File: config.mk
export PLATFORM = asap7
export DESIGN_NAME = inference_sequencer_flat
export DESIGN_NICKNAME = d
export VERILOG_FILES = /design/src/rtl/inference_sequencer_if.sv /design/src/rtl/inference_sequencer.sv /design/src/flat_wrapper.sv
export SDC_FILE = /design/constraint.sdc
export NUM_CORES = 1
export LEC_CHECK = 0
export ABC_AREA = 1
export BUFFER_PORTS_ARGS = -buffer_cell BUFx2_ASAP7_75t_R
export CAP_MARGIN = 0
export CORE_MARGIN = 2.5
export CORE_UTILIZATION = 49
export CORNER = BC
export CTS_CLUSTER_DIAMETER = 20
export DETAILED_ROUTE_END_ITERATION = 7
export MAX_ROUTING_LAYER = M5
export PLACE_DENSITY = 0.79
export SYNTH_ARGS = -nofsm -noshare
export SYNTH_HDL_FRONTEND = slang
export SYNTH_SLANG_ARGS = --single-unit
File: constraint.sdc
# times in ps, capacitances in fF
create_clock -name clk -period 170 [get_ports clk]
set_input_delay 17 -clock clk [delete_from_list [all_inputs] [get_ports clk]]
set_output_delay 17 -clock clk [all_outputs]
set_load 10 [all_outputs]
File: src/rtl/inference_sequencer_if.sv
// Stream-side signal bundle of the inference sequencer: the feature input
// stream (s_axis_*) and the classification result stream (m00_axis_*).
// The slave modport is the sequencer's view (feature sink, result source);
// the master modport is the surrounding environment's view.
interface inference_sequencer_if #(
  parameter int DATA_W = 64
);
  logic [DATA_W-1:0] s_axis_tdata;
  logic              s_axis_tvalid;
  logic              s_axis_tlast;
  logic              s_axis_tready;
  logic              m00_axis_tvalid;
  logic              m00_axis_tready;
  logic              m00_axis_tlast;

  modport slave (
    input  s_axis_tdata, s_axis_tvalid, s_axis_tlast, m00_axis_tready,
    output s_axis_tready, m00_axis_tvalid, m00_axis_tlast
  );

  modport master (
    output s_axis_tdata, s_axis_tvalid, s_axis_tlast, m00_axis_tready,
    input  s_axis_tready, m00_axis_tvalid, m00_axis_tlast
  );
endinterface

File: src/rtl/inference_sequencer.sv
// Frame-level controller for the TM inference datapath: loads PACKETS_NUM
// feature beats, strobes the clause stages, launches the class-sum adder,
// runs the classify stage for CLASSIFY_LAT cycles and hands the result out.
// All outputs are registered and derived from the next state so that they
// line up with the state they describe.
module inference_sequencer #(
  parameter int PACKETS_NUM            = 13,
  parameter int C_S00_AXIS_TDATA_WIDTH = 64,
  parameter int CLASSIFY_LAT           = 1,
  parameter int CNT_WIDTH              = 32
) (
  input  logic                              clk,
  input  logic                              rst_n,
  inference_sequencer_if.slave              axis,
  output logic [C_S00_AXIS_TDATA_WIDTH-1:0] x,
  output logic [PACKETS_NUM:0]              valid,
  input  logic                              adder_done,
  output logic                              argmax_en,
  output logic                              busy,
  output logic                              protocol_err,
  output logic [CNT_WIDTH-1:0]              inference_count
);

  localparam int IDX_W = $clog2(PACKETS_NUM);
  localparam int LAT_W = (CLASSIFY_LAT > 1) ? $clog2(CLASSIFY_LAT) : 1;

  typedef enum logic [2:0] {
    ST_LOAD     = 3'd0,
    ST_SETTLE   = 3'd1,
    ST_ADD      = 3'd2,
    ST_CLASSIFY = 3'd3,
    ST_OUT      = 3'd4
  } state_t;

  state_t                            state_r;
  state_t                            state_next_s;
  logic [IDX_W-1:0]                  idx_r;
  logic [LAT_W-1:0]                  lat_cnt_r;
  logic                              last_flag_r;
  logic                              s_hs_s;
  logic                              m_hs_s;
  logic                              last_beat_s;

  logic                              s_tready_r;
  logic [C_S00_AXIS_TDATA_WIDTH-1:0] x_r;
  logic [PACKETS_NUM:0]              valid_r;
  logic                              argmax_en_r;
  logic                              m_tvalid_r;
  logic                              m_tlast_r;
  logic                              busy_r;
  logic                              protocol_err_r;
  logic [CNT_WIDTH-1:0]              inference_count_r;

  // tready/tvalid are only ever high in LOAD/OUT, so they qualify the handshakes
  assign s_hs_s      = s_tready_r & axis.s_axis_tvalid;
  assign m_hs_s      = m_tvalid_r & axis.m00_axis_tready;
  assign last_beat_s = (idx_r == IDX_W'(PACKETS_NUM - 1));

  // Next-state decode of the frame sequencer
  always_comb begin
    state_next_s = state_r;
    case (state_r)
      ST_LOAD: begin
        if (s_hs_s && last_beat_s) state_next_s = ST_SETTLE;
        else                       state_next_s = ST_LOAD;
      end
      ST_SETTLE: state_next_s = ST_ADD;
      ST_ADD: begin
        if (adder_done) state_next_s = ST_CLASSIFY;
        else            state_next_s = ST_ADD;
      end
      ST_CLASSIFY: begin
        if (lat_cnt_r == {LAT_W{1'b0}}) state_next_s = ST_OUT;
        else                            state_next_s = ST_CLASSIFY;
      end
      ST_OUT: begin
        if (m_hs_s) state_next_s = ST_LOAD;
        else        state_next_s = ST_OUT;
      end
      default: state_next_s = ST_LOAD;
    endcase
  end

  // State register
  always_ff @(posedge clk or negedge rst_n) begin
    if (!rst_n) state_r <= ST_LOAD;
    else        state_r <= state_next_s;
  end

  // Beat index, tlast tracking, classify down-counter and captured data
  always_ff @(posedge clk or negedge rst_n) begin
    if (!rst_n) begin
      idx_r             <= {IDX_W{1'b0}};
      last_flag_r       <= 1'b0;
      lat_cnt_r         <= {LAT_W{1'b0}};
      x_r               <= {C_S00_AXIS_TDATA_WIDTH{1'b0}};
      valid_r           <= {(PACKETS_NUM + 1){1'b0}};
      protocol_err_r    <= 1'b0;
      inference_count_r <= {CNT_WIDTH{1'b0}};
    end else begin
      valid_r <= {(PACKETS_NUM + 1){1'b0}};
      if (s_hs_s) begin
        x_r            <= axis.s_axis_tdata;
        valid_r[idx_r] <= 1'b1;
        idx_r          <= last_beat_s ? {IDX_W{1'b0}} : idx_r + IDX_W'(1);
        // frame length is fixed by beat count; a misplaced tlast is only flagged
        if (axis.s_axis_tlast && !last_beat_s) protocol_err_r <= 1'b1;
      end else if (state_r == ST_SETTLE) begin
        valid_r[PACKETS_NUM] <= 1'b1;
      end
      if (m_hs_s)                           last_flag_r <= 1'b0;
      else if (s_hs_s && axis.s_axis_tlast) last_flag_r <= 1'b1;
      if (state_r == ST_ADD && adder_done)
        lat_cnt_r <= LAT_W'(CLASSIFY_LAT - 1);
      else if (state_r == ST_CLASSIFY && lat_cnt_r != {LAT_W{1'b0}})
        lat_cnt_r <= lat_cnt_r - LAT_W'(1);
      if (m_hs_s) inference_count_r <= inference_count_r + CNT_WIDTH'(1'b1);
    end
  end

  // Registered status/handshake outputs, decoded from the upcoming state
  always_ff @(posedge clk or negedge rst_n) begin
    if (!rst_n) begin
      s_tready_r  <= 1'b0;
      busy_r      <= 1'b0;
      argmax_en_r <= 1'b0;
      m_tvalid_r  <= 1'b0;
      m_tlast_r   <= 1'b0;
    end else begin
      s_tready_r  <= (state_next_s == ST_LOAD);
      busy_r      <= (state_next_s != ST_LOAD);
      argmax_en_r <= (state_next_s == ST_CLASSIFY);
      m_tvalid_r  <= (state_next_s == ST_OUT);
      m_tlast_r   <= (state_next_s == ST_OUT) && last_flag_r;
    end
  end

  assign axis.s_axis_tready   = s_tready_r;
  assign axis.m00_axis_tvalid = m_tvalid_r;
  assign axis.m00_axis_tlast  = m_tlast_r;
  assign x                    = x_r;
  assign valid                = valid_r;
  assign argmax_en            = argmax_en_r;
  assign busy                 = busy_r;
  assign protocol_err         = protocol_err_r;
  assign inference_count      = inference_count_r;

endmodule

File: src/flat_wrapper.sv
// flat-port wrapper written by rule: the top's interface ports become plain ports
module inference_sequencer_flat 
#(
  parameter int PACKETS_NUM            = 13,
  parameter int C_S00_AXIS_TDATA_WIDTH = 64,
  parameter int CLASSIFY_LAT           = 1,
  parameter int CNT_WIDTH              = 32
)
  (clk, rst_n, x, valid, adder_done, argmax_en, busy, protocol_err, inference_count, axis_s_axis_tdata, axis_s_axis_tvalid, axis_s_axis_tlast, axis_m00_axis_tready, axis_s_axis_tready, axis_m00_axis_tvalid, axis_m00_axis_tlast);
  inference_sequencer_if #(.DATA_W((64))) axis_i ();
  input  logic clk;
  input  logic rst_n;
  output logic [C_S00_AXIS_TDATA_WIDTH-1:0] x;
  output logic [PACKETS_NUM:0] valid;
  input  logic adder_done;
  output logic argmax_en;
  output logic busy;
  output logic protocol_err;
  output logic [CNT_WIDTH-1:0] inference_count;
  input wire logic [$bits(axis_i.s_axis_tdata)-1:0] axis_s_axis_tdata;
  input wire logic [$bits(axis_i.s_axis_tvalid)-1:0] axis_s_axis_tvalid;
  input wire logic [$bits(axis_i.s_axis_tlast)-1:0] axis_s_axis_tlast;
  input wire logic [$bits(axis_i.m00_axis_tready)-1:0] axis_m00_axis_tready;
  output wire logic [$bits(axis_i.s_axis_tready)-1:0] axis_s_axis_tready;
  output wire logic [$bits(axis_i.m00_axis_tvalid)-1:0] axis_m00_axis_tvalid;
  output wire logic [$bits(axis_i.m00_axis_tlast)-1:0] axis_m00_axis_tlast;
  assign axis_i.s_axis_tdata = axis_s_axis_tdata;
  assign axis_i.s_axis_tvalid = axis_s_axis_tvalid;
  assign axis_i.s_axis_tlast = axis_s_axis_tlast;
  assign axis_i.m00_axis_tready = axis_m00_axis_tready;
  assign axis_s_axis_tready = axis_i.s_axis_tready;
  assign axis_m00_axis_tvalid = axis_i.m00_axis_tvalid;
  assign axis_m00_axis_tlast = axis_i.m00_axis_tlast;
  inference_sequencer #(.PACKETS_NUM(PACKETS_NUM), .C_S00_AXIS_TDATA_WIDTH(C_S00_AXIS_TDATA_WIDTH), .CLASSIFY_LAT(CLASSIFY_LAT), .CNT_WIDTH(CNT_WIDTH)) u_core (.clk(clk), .rst_n(rst_n), .axis(axis_i), .x(x), .valid(valid), .adder_done(adder_done), .argmax_en(argmax_en), .busy(busy), .protocol_err(protocol_err), .inference_count(inference_count));
endmodule
==> impl_results.md, run 1 <==
- Category of the most critical setup path: reg -> reg
- Net count reported at finish: 1,280
- Number of levels in the clock H-tree: 4
- Pwr/cell area: 44,400 mW/mm²
- Worst VDD drop: 16,000 µV
- Commonest register cell after synthesis: DFFASRHQNx1_ASAP7_75t_R
- Share of the yosys chip area belonging to registers: 0.536
- Clock sink total: 124
- Root cell of the clock tree: BUFx4_ASAP7_75t_R
- Relative max-transition margin: 0.731
- Wire length of the first global-routing pass: 3.95 mm
- Area of the core region: 173 µm²
- Total Negative Setup Slacks: -130 ps
- Share of post-route cells with drive strength above 1: 0.482
- Area growth from synthesis to final layout: 59.3%
- Vertical die dimension: 18.4 µm
- Async set or reset register ratio after synthesis: 1.00
- Slowest cell on the critical path: DFFASRHQNx1_ASAP7_75t_R
- Critical path peak fanout: 4
- Antenna Nets Post-Route: 0
- Static leakage: 76.7 nW
- Chain of cells forming the critical path: BUFx3 > NOR2x1 > NAND2x2 > NOR3x2 > NAND2x2 > NOR2x1 > XOR2x2
- Mapped Cells: 610
- Skew-Pair Late Insertion Delay: 62 ps
- Violations in the final reports: negative setup slack
- Placement Rows: 48
- Max-slew violation count: 0
- Ports: 186
- Worst-case setup margin in the final layout: -10.5 ps
- Die Outline Area: 338 µm²
- Overall routed net length: 2.73 mm
- Post-synth top area cell: DFFASRHQNx1_ASAP7_75t_R
- Pre-CTS worst setup slack: -6.62 ps
- Run status: finished with violations
- Critical path buffers and inverters: 1
- Area taken by multi-input logic gates: 33.4 µm²
- Cell area after synthesis: 87.7 µm²
- Top cell family by delay on the critical path: simple AND/OR/NAND/NOR gates
- Actual slew at the worst max-slew pin: 86.0 ps
- Worst clock skew on the final layout: 3.81 ps
- Via-to-Cell Ratio: 5.81
- Number of fillers in the final layout: 639
- CP peak stage delay: 45 ps
- Number of max-cap violations: 0
- Violation count after the first detailed-route iteration: 147
- Pin count of the biggest net entering global routing: 65
- Flip-flop and latch area: 47.0 µm²
- Initial Utilization: 0.507
- RSZ-0062 raised after global routing: yes
- Critical path required time: 216 ps
- Number of warnings printed during yosys synthesis: 1
- Time the final worst path needs with I/O delays and setup: 181 ps
- Mean Syn Cell Area: 0.144 µm²
- Number of unique standard cell types used by synthesis: 29
- Final Total Pwr: 0.00620 W
- Fin crit share: 1.06
- Mean routed wirelength per cell: 2.07 µm
- Flip-flop and latch count after synthesis: 124
- Congestion Overflow GR: 0
- Clock tree from TritonCTS: built
- Total global-route track usage: 0.120
- Type of element capturing the critical path: flop
- Deepest clock path buffer count: 2
- Most area-consuming cells after synthesis: DFFASRHQNx1_ASAP7_75t_R (54%), NOR2x1_ASAP7_75t_R (12%), AO21x1_ASAP7_75t_R (6.8%)
- Via Count: 7,659
- Antenna diode count: 0
- Gp weighted congestion: 0.597
- Achievable clock frequency: 5540 MHz
- Count of endpoints failing setup in the final report: 23
- Crit start category: flop
- Post-detailed-placement half-perimeter wirelength: 1.66 mm
- Router iterations before antenna repair: 4
- Horiz. Die Dim: 18.4 µm
- Quantity of I/O buffers inserted on ports: 185
- Clock-pin slew of the registers on the worst-case setup and hold paths: 12 ps
- Area share of the leading cell type in the synthesized netlist: 0.536
- Worst EP arrival: 227 ps
- Vias in the first global route: 7,237
- DR DRC count: 0
- Class of the most critical hold timing path: in -> reg
- Final number of hold-violating endpoints: 0
- Number of buffers created by CTS: 17
cells in the mapped netlist (7+ instances only):
cell	number
BUFx2_ASAP7_75t_R	10
AND3x1_ASAP7_75t_R	20
NAND3x1_ASAP7_75t_R	9
BUFx3_ASAP7_75t_R	7
AO21x1_ASAP7_75t_R	68
NOR2x1_ASAP7_75t_R	125
INVx1_ASAP7_75t_R	136
DFFASRHQNx1_ASAP7_75t_R	124
NAND2x1_ASAP7_75t_R	36
AND2x2_ASAP7_75t_R	9
XOR2x2_ASAP7_75t_R	25
worst paths after layout:
path,startpoint,cells after the start,slack [ps],to
setup / recovery,u_core.inference_count[3],7,-11,u_core.inference_count[15]
hold / removal,axis_m00_axis_tready,6,3,u_core.axis.m00_axis_tvalid
setup reg to reg,u_core.inference_count[3],7,-11,u_core.inference_count[15]
hold reg to reg,u_core.last_flag_r,1,41,u_core.axis.m00_axis_tlast
max in group asynchronous,rst_n,5,123,u_core.inference_count[19]
min in group asynchronous,rst_n,5,5,u_core.axis.m00_axis_tlast
area by class of cell:
cell class / count / area share
flip-flops and latches: 124 / 0.337
well taps: 96 / 0.0200
tie cells: 124 / 0.0388
multi-input cells: 327 / 0.239
clock buffers: 20 / 0.0291
clock inverters: 12 / 0.00877
inverters: 142 / 0.0476
repair buffers: 474 / 0.280
per-stage QoR:
| step | cells | hold WS [ps] | utilization | instance area (µm²) |
|---|---|---|---|---|
| CTS | 1293 | 1.29 | 0.784 | 136 |
| floorplan | 733 | 0.0965 | - | 93.1 |
| finish | 1319 | 3.50 | 0.808 | 140 |
| global placement | 1035 | 27.2 | 0.649 | 112 |
| global route | 1319 | 1.60 | 0.808 | 140 |
| detailed placement | 1035 | 27.4 | 0.649 | 112 |
routing by layer:
layer | vias to the layer above | wire length (µm) | GRT usage
M2 | 4044 | 854 | 0.188
M7 | - | 0 | -
M1 | 2886 | - | -
M6 | 0 | 0 | -
M3 | 626 | 1410 | 0.195
M4 | 103 | 336 | 0.0321
M5 | 0 | 126 | 0.0306
worst register-to-register path: stages (launching register included):
cell and delay [ps]:
DFFASRHQNx1_ASAP7_75t_R 45, BUFx3_ASAP7_75t_R 18, NOR2x1_ASAP7_75t_R 14, NAND2x2_ASAP7_75t_R 17
NOR3x2_ASAP7_75t_R 18, NAND2x2_ASAP7_75t_R 16, NOR2x1_ASAP7_75t_R 11, XOR2x2_ASAP7_75t_R 26
cell usage in the layout (no fill, tap or decap), types with 2 or more instances in the layout:
| cell | n |
|---|---|
| BUFx2_ASAP7_75t_R | 358 |
| NOR2x1_ASAP7_75t_R | 124 |
| DFFASRHQNx1_ASAP7_75t_R | 124 |
| TIEHIx1_ASAP7_75t_R | 124 |
| INVx1_ASAP7_75t_R | 117 |
| BUFx3_ASAP7_75t_R | 76 |
| AO21x1_ASAP7_75t_R | 68 |
| BUFx6f_ASAP7_75t_R | 33 |
| NAND2x1_ASAP7_75t_R | 32 |
| XOR2x2_ASAP7_75t_R | 25 |
| INVx2_ASAP7_75t_R | 21 |
| AND3x1_ASAP7_75t_R | 20 |
| BUFx10_ASAP7_75t_R | 16 |
| INVx3_ASAP7_75t_R | 10 |
| AND2x2_ASAP7_75t_R | 9 |
| NAND2x2_ASAP7_75t_R | 9 |
| NAND3x1_ASAP7_75t_R | 9 |
| NOR2x2_ASAP7_75t_R | 7 |
| NOR3x1_ASAP7_75t_R | 4 |
| BUFx4f_ASAP7_75t_R | 4 |
| AND4x1_ASAP7_75t_R | 3 |
| AOI21x1_ASAP7_75t_R | 3 |
| BUFx12_ASAP7_75t_R | 3 |
| INVx5_ASAP7_75t_R | 3 |
| AOI22x1_ASAP7_75t_R | 2 |
| OA211x2_ASAP7_75t_R | 2 |
| INVx4_ASAP7_75t_R | 2 |
| NOR3x2_ASAP7_75t_R | 2 |
| OA21x2_ASAP7_75t_R | 2 |
| BUFx16f_ASAP7_75t_R | 2 |
kinds of logic (layout without fill, tap and decap cells):
family | Yosys count | in the layout | share of synthesized area
flip-flops | 124 | 124 | 0.536
AND/OR/NAND/NOR | 221 | 222 | 0.245
XOR/XNOR | 25 | 25 | 0.0457
AO/OA/AOI/OAI | 80 | 80 | 0.0846
buffers and inverters | 159 | 648 | 0.0875
other | 1 | 124 | 0.000499
what timing repair did:
item                                   in CTS  in global routing
gates resized for setup                    60                 47
pin swaps                                  10                 12
setup buffers                              19                 24
setup endpoints to repair                  48                 90
cloned                                      0                  3
hold buffers                              207                  0
endpoints found under the hold margin     112                  0
flip-flops by register name (all words and copies together) (netlist names):
name                         count
u_core.x                        64
u_core.inference_count          32
u_core.valid                    14
u_core.idx_r                     4
u_core.state_r                   2
u_core.argmax_en                 1
u_core.axis.m00_axis_tlast       1
u_core.axis.m00_axis_tvalid      1
u_core.axis.s_axis_tready        1
u_core.busy                      1
u_core.last_flag_r               1
u_core.lat_cnt_r                 1
u_core.protocol_err              1
report_power, final:
part	leakage (nW)	internal, W	switching (W)
Clock	4.64	0.000714	0.000498
Combinational	58.0	0.00113	0.00209
Sequential	14.0	0.00147	0.000295
Total	76.7	0.00332	0.00288
No activity file was read; power rests on OpenSTA's default activity.
==> run 2, diff against run 1 <==
==> constraint.sdc (replaced) <==
# times in ps, capacitances in fF
create_clock -name clk -period 170 [get_ports clk]
set_input_delay 34 -clock clk [delete_from_list [all_inputs] [get_ports clk]]
set_output_delay 34 -clock clk [all_outputs]
set_load 10 [all_outputs]
==> run 2 against run 1 <==
  * The run still ends with negative setup slack unresolved
  * Critical path depth fell by 4
  * Clock skew fell by 0.088 ps
  * Maximum frequency fell by 3.5%
  * Largest power group unchanged
  * Sequential power barely moved
  * Count of clock-buffer cells in the layout rose by 3
  * Routed wire length rose by 35%
  * Total power rose by 22%
  * Non-clock buffer count rose by 59
  * Final cell count rose by 4.5%
  * Highest routed layer unchanged
==> impl_results.md, run 2 (synthesis gave the netlist of run 1 again) <==
- Run status: finished with violations
- Violations in the final reports: negative setup slack
- Achievable clock frequency: 5350 MHz (-3.5%)
- Hold path depth: 5 (-1)
- Worst r2r src: u_core.inference_count[5]
- Origin of the worst min-delay path: axis_m00_axis_tready
- Commonest non-fill, non-tap cell in the layout: BUFx2_ASAP7_75t_R
- Crit path capture: inference_count[22]
- Clock-pin slew of the registers on the worst-case setup and hold paths: 12 ps (about the same)
- Root cell of the clock tree: BUFx4_ASAP7_75t_R
- Net count reported at finish: 1,340 (+4.7%)
- Endpoint of the worst-slack reg-to-reg timing path: u_core.inference_count[29]
- M2 wire length: 1.04 mm (+21%)
- Pre-CTS worst setup slack: -6.50 ps (+0.117 ps)
- Area growth from synthesis to final layout: 76.7%
- Placement Rows: 48 (unchanged)
- Chain of cells forming the critical path: BUFx3 > INVx2 > BUFx6f
- Via-to-Cell Ratio: 6.44 (+11%)
- Length in cells of the worst reg-to-reg path: 8 (+1)
- Horiz. Die Dim: 18.4 µm (unchanged)
- Static leakage: 95.9 nW (+25%)
- DR DRC count: 0 (unchanged)
- Post-detailed-placement half-perimeter wirelength: 1.70 mm (+2.8%)
- Congestion Overflow GR: 0 (unchanged)
- WL M4: 481 µm (+43%)
- Number of flip-flops under the largest register name: 64 (unchanged)
- Wire length of the first global-routing pass: 4.67 mm (+18%)
- Minimum hold slack: 5.54 ps (+2.04 ps)
- Crit. Startpoint: u_core.inference_count[22]
- Relative max-transition margin: 0.700 (-0.0311)
- Count of endpoints failing setup in the final report: 114 (+400%)
- Worst EP arrival: 153 ps (-74 ps)
- Die Outline Area: 338 µm² (unchanged)
- Antenna diode count: 0 (unchanged)
- Vias in the first global route: 7,804 (+7.8%)
- Actual slew at the worst max-slew pin: 95.9 ps (+9.96 ps)
- Fin crit share: 1.10 (+0.0383)
- Ports: 186 (unchanged)
- RSZ-0062 raised after global routing: yes
- Time the final worst path needs with I/O delays and setup: 187 ps (+6.51 ps)
- Category of the most critical setup path: reg -> out
- Worst VDD drop: 15,800 µV (-1.1%)
- Type of element capturing the critical path: output port
- Gp weighted congestion: 0.605 (+1.3%)
- Max-slew violation count: 0 (unchanged)
- Critical path peak fanout: 2 (-2)
- Vertical die dimension: 18.4 µm (unchanged)
- Setup slack, reg-to-reg: -14 ps (-3 ps)
- Total global-route track usage: 0.145 (+0.0249)
- Crit start category: flop
- Worst-case setup margin in the final layout: -17.0 ps (-6.51 ps)
- Number of max-cap violations: 0 (unchanged)
- Skew-Pair Late Insertion Delay: 63 ps (about the same)
- Deepest clock path buffer count: 2 (unchanged)
- Quantity of I/O buffers inserted on ports: 185 (unchanged)
- Overall routed net length: 3.70 mm (+35%)
- Area of the core region: 173 µm² (unchanged)
- Number of buffers created by CTS: 17 (unchanged)
- Slowest cell on the critical path: DFFASRHQNx1_ASAP7_75t_R
- Worst clock skew on the final layout: 3.72 ps (-0.0882 ps)
- Final number of hold-violating endpoints: 0 (unchanged)
- Number of levels in the clock H-tree: 4 (unchanged)
- Mean routed wirelength per cell: 2.68 µm (+29%)
- Share of post-route cells with drive strength above 1: 0.528 (+0.0460)
- Violation count after the first detailed-route iteration: 184 (+25%)
- Total length of routed M3 wires: 1.95 mm (+38%)
- Initial Utilization: 0.507 (unchanged)
- Pin count of the biggest net entering global routing: 65 (unchanged)
- Most frequent cells in the layout: BUFx2_ASAP7_75t_R (203), BUFx3_ASAP7_75t_R (193), BUFx6f_ASAP7_75t_R (128)
- Critical path required time: 136 ps (-80 ps)
- Class of the most critical hold timing path: in -> reg
- Clock sink total: 124 (unchanged)
- Router iterations before antenna repair: 4 (unchanged)
- CP peak stage delay: 47 ps (+2 ps)
- Antenna Nets Post-Route: 0 (unchanged)
- Via Count: 8,879 (+16%)
- Clock tree from TritonCTS: built
- Number of fillers in the final layout: 479 (-25%)
- Pwr/cell area: 48,900 mW/mm² (+10%)
[run 2: how the worst min path moves through the flow]
| stage | endpoint |
|---|---|
| 2_1_floorplan | u_core.argmax_en |
| 3_3_place_gp | u_core.axis.m00_axis_tlast |
| 3_5_place_dp | u_core.axis.m00_axis_tlast |
| 4_1_cts | u_core.argmax_en |
| 5_1_grt | u_core.axis.m00_axis_tvalid |
| 6_report | u_core.axis.m00_axis_tvalid |
[run 2: critical path, delay by kind of cell, from the launching register on]
kind | cells | cell delay (ps)
flip-flops | 1 | 47
buffers and inverters | 3 | 41
[run 2: through the flow]
step / area (µm²) / total power [W] / util / cells / setup TNS [ps]
4_1_cts: 146 / 0.00694 / 0.847 / 1316 / -319
3_5_place_dp: 113 / 0.00463 / 0.652 / 1038 / -35.3
6_report: 155 / 0.00758 / 0.896 / 1379 / -649
2_1_floorplan: 93.1 / 0.00397 / - / 733 / -182
5_1_grt: 155 / 0.00771 / 0.896 / 1379 / -1215
3_3_place_gp: 113 / 0.00461 / 0.652 / 1038 / -13.1
[run 2: area by class of cell]
type	count	area, µm²	area share
clock buffers	23	4.65	0.0300
clock inverters	9	1.25	0.00809
inverters	142	6.84	0.0441
multi-input cells	328	34.5	0.223
flip-flops and latches	124	47.0	0.303
well taps	96	2.80	0.0181
tie cells	124	5.42	0.0350
repair buffers	533	52.5	0.339
[run 2: where the power goes]
part / internal [W] / switching [W] / total (W) / leakage, nW
registers: 0.00147 / 0.000273 / 0.00175 / 14.0
logic: 0.00203 / 0.00247 / 0.00451 / 76.8
clock network: 0.000800 / 0.000530 / 0.00133 / 5.07
[run 2: repair_timing]
action | in CTS | in global routing
gates cloned | 0 | 9
setup buffers | 113 | 54
pin swaps | 13 | 16
endpoints found under the hold margin | 96 | 1
hold buffers | 133 | 1
setup endpoints to repair | 136 | 205
resized for setup | 343 | 66
[run 2: layer usage]
metal	global-route usage	share of wire	vias up
M6	-	0	0
M7	-	0	-
M1	-	-	3006
M2	0.208	0.28	4705
M3	0.247	0.53	992
M5	0.0416	0.062	0
M4	0.0409	0.13	176
==> run 3, diff against run 2 <==
Settings changed: CORE_MARGIN 2.5 to 1.5, CORE_UTILIZATION 49 to 50, CTS_BUF_LIST set to BUFx4_ASAP7_75t_R BUFx8_ASAP7_75t_R, PLACE_DENSITY 0.79 to 0.8.
==> run 3 against run 2 <==
  * The run still ends with negative setup slack unresolved
  * Sequential power about the same
  * Sequential share of layout area is 1.9 points higher
  * First-iteration DRC count grew 25%
  * Largest cell class is now flip-flops and latches
  * Largest power group unchanged
==> impl_results.md, run 3 (synthesis gave the netlist of run 1 again) <==
- Run status: finished with violations
- Violations in the final reports: negative setup slack
- Worst-case hold path end point: u_core.x[31]
- RSZ-0062 raised after global routing: yes
- Final number of hold-violating endpoints: 0 (unchanged)
- Pwr/cell area: 46,900 mW/mm² (-4.2%)
- Endpoint of the worst-slack reg-to-reg timing path: u_core.inference_count[27]
- Area of the core region: 171 µm² (-1.2%)
- Vertical die dimension: 16.2 µm (-12%)
- Antenna diode count: 0 (unchanged)
- Congestion Overflow GR: 0 (unchanged)
- Post-detailed-placement half-perimeter wirelength: 1.51 mm (-11%)
- Achievable clock frequency: 5360 MHz (+0.32%)
- Share of post-route cells with drive strength above 1: 0.498 (-0.0305)
- CP most frequent cell: NAND2x2_ASAP7_75t_R
- Worst EP arrival: 230 ps (+77 ps)
- Chain of cells forming the critical path: BUFx3 > NOR2x2 > NAND2x2 > NOR3x2 > NAND2x2 > NOR2x1 > XOR2x2
- Gp weighted congestion: 0.628 (+3.8%)
- Clock-pin slew of the registers on the worst-case setup and hold paths: 13 ps (about the same)
- Actual slew at the worst max-slew pin: 71.9 ps (-24.0 ps)
- Net count reported at finish: 1,276 (-4.8%)
- Overall routed net length: 3.09 mm (-16%)
- Number of max-cap violations: 0 (unchanged)
- Violation count after the first detailed-route iteration: 230 (+25%)
- Crit start category: flop
- Quantity of I/O buffers inserted on ports: 185 (unchanged)
- Number of flip-flops under the largest register name: 64 (unchanged)
- Length in cells of the worst reg-to-reg path: 7 (-1)
- Router iterations before antenna repair: 4 (unchanged)
- Area growth from synthesis to final layout: 66.3%
- Most frequent cells in the layout: BUFx2_ASAP7_75t_R (188), BUFx3_ASAP7_75t_R (167), DFFASRHQNx1_ASAP7_75t_R (124), TIEHIx1_ASAP7_75t_R (124), NOR2x1_ASAP7_75t_R (116)
- Hold path depth: 3 (-2)
- Via-to-Cell Ratio: 6.34 (-1.5%)
- Number of fillers in the final layout: 527 (+10%)
- Number of buffers created by CTS: 17 (unchanged)
- Commonest non-fill, non-tap cell in the layout: BUFx2_ASAP7_75t_R
- Time the final worst path needs with I/O delays and setup: 186 ps (-0.605 ps)
- Count of endpoints failing setup in the final report: 68 (-40%)
- Category of the most critical setup path: reg -> reg
- Clock sink total: 124 (unchanged)
- Top cell family by delay on the critical path: simple AND/OR/NAND/NOR gates
- Ports: 186 (unchanged)
- Via Count: 8,340 (-6.1%)
- Critical path required time: 213 ps (+77 ps)
- Deepest clock path buffer count: 2 (unchanged)
- Class of the most critical hold timing path: in -> reg
- Fin crit share: 1.10 (-0.00356)
- Type of element capturing the critical path: flop
- CP peak stage delay: 54 ps (+7 ps)
- Minimum hold slack: 2.16 ps (-3.37 ps)
- Horiz. Die Dim: 16.2 µm (-12%)
- Slowest cell on the critical path: DFFASRHQNx1_ASAP7_75t_R
- Origin of the worst min-delay path: axis_s_axis_tdata[31]
- Total global-route track usage: 0.144 (-0.000777)
- Worst-case setup margin in the final layout: -16.4 ps (+0.605 ps)
- Root cell of the clock tree: BUFx4_ASAP7_75t_R
- Max-slew violation count: 0 (unchanged)
- Clock tree from TritonCTS: built
- Skew-Pair Late Insertion Delay: 58 ps (-5 ps)
- Mean routed wirelength per cell: 2.35 µm (-12%)
- Static leakage: 87.5 nW (-8.7%)
- Worst r2r src: u_core.inference_count[5]
- Pin count of the biggest net entering global routing: 61 (-6.2%)
- Setup slack, reg-to-reg: -16 ps (-3 ps)
- Initial Utilization: 0.513 (+0.00623)
- Vias in the first global route: 7,048 (-9.7%)
- Placement Rows: 48 (unchanged)
- Critical path peak fanout: 4 (+2)
- Die Outline Area: 264 µm² (-22%)
- Pre-CTS worst setup slack: -9.13 ps (-2.63 ps)
- Worst VDD drop: 14,500 µV (-8.2%)
- Relative max-transition margin: 0.775 (+0.0750)
- Wire length of the first global-routing pass: 3.71 mm (-21%)
- Number of levels in the clock H-tree: 4 (unchanged)
- Worst clock skew on the final layout: 3.54 ps (-0.176 ps)
- Antenna Nets Post-Route: 0 (unchanged)
- Critical path buffers and inverters: 1 (-2)
- DR DRC count: 0 (unchanged)
==> run 3: cell count changes in the layout (fill, tap and decap cells not counted), sizes merged <==
cell	change
CKINVDC	-2
BUF	-65
NOR2	-2
INV	+5
==> run 3: metrics by stage <==
stage	std cells	util	setup TNS, ps	total power, W	instance area [µm²]
after global placement	1035	0.658	-33.0	0.00459	112
after detailed placement	1035	0.658	-57.9	0.00461	112
after global routing	1315	0.854	-822	0.00696	146
after CTS	1223	0.782	-234	0.00601	133
after floorplan	733	-	-182	0.00397	93.1
final	1315	0.854	-368	0.00683	146
==> run 3: worst reg2reg max path: stages, from the launching register on <==
cell	delay [ps]
DFFASRHQNx1_ASAP7_75t_R	54
BUFx3_ASAP7_75t_R	20
NOR2x2_ASAP7_75t_R	11
NAND2x2_ASAP7_75t_R	15
NOR3x2_ASAP7_75t_R	18
NAND2x2_ASAP7_75t_R	17
NOR2x1_ASAP7_75t_R	11
XOR2x2_ASAP7_75t_R	26
==> run 3: worst max path at each step <==
stage | start | depth (start not counted) | to | slack (ps)
after global placement | u_core.inference_count[4] | 6 | u_core.inference_count[27] | -6
after floorplan | u_core.axis.m00_axis_tvalid | 6 | u_core.inference_count[15] | -13
final | u_core.inference_count[5] | 7 | u_core.inference_count[27] | -16
after detailed placement | u_core.inference_count[4] | 6 | u_core.inference_count[27] | -9
after global routing | u_core.inference_count[24] | 3 | inference_count[24] | -20
after CTS | u_core.inference_count[24] | 3 | inference_count[24] | -17
==> run 3: cell type report <==
| type | instances | area (µm²) | area share |
|---|---|---|---|
| Timing Repair Buffer | 471 | 45.6 | 0.313 |
| Clock buffer | 20 | 3.35 | 0.0230 |
| Multi-Input combinational cell | 326 | 33.9 | 0.233 |
| Tap cell | 96 | 2.80 | 0.0192 |
| Clock inverter | 12 | 0.860 | 0.00590 |
| Sequential cell | 124 | 47.0 | 0.322 |
| Inverter | 142 | 6.84 | 0.0469 |
| Tie cell | 124 | 5.42 | 0.0372 |
==> run 3: power by group <==
group	switching (W)	internal [W]	total, W
clock network	0.000463	0.000538	0.00100
logic	0.00233	0.00177	0.00410
registers	0.000264	0.00147	0.00174
==> run 3: per-layer routing <==
layer	wire (µm)	GRT usage	up-vias
M4	421	0.0359	132
M5	109	0.0305	0
M3	1640	0.231	907
M7	0	-	-
M2	923	0.240	4425
M1	-	-	2876
M6	0	-	0
==> run 3: timing repair <==
| action | CTS | global route |
|---|---|---|
| gates resized for setup | 206 | 154 |
| hold buffers | 91 | 28 |
| endpoints found under the setup margin | 121 | 157 |
| gates cloned | 0 | 2 |
| setup buffers | 65 | 62 |
| hold endpoints to repair | 85 | 28 |
| pin swaps | 21 | 15 |
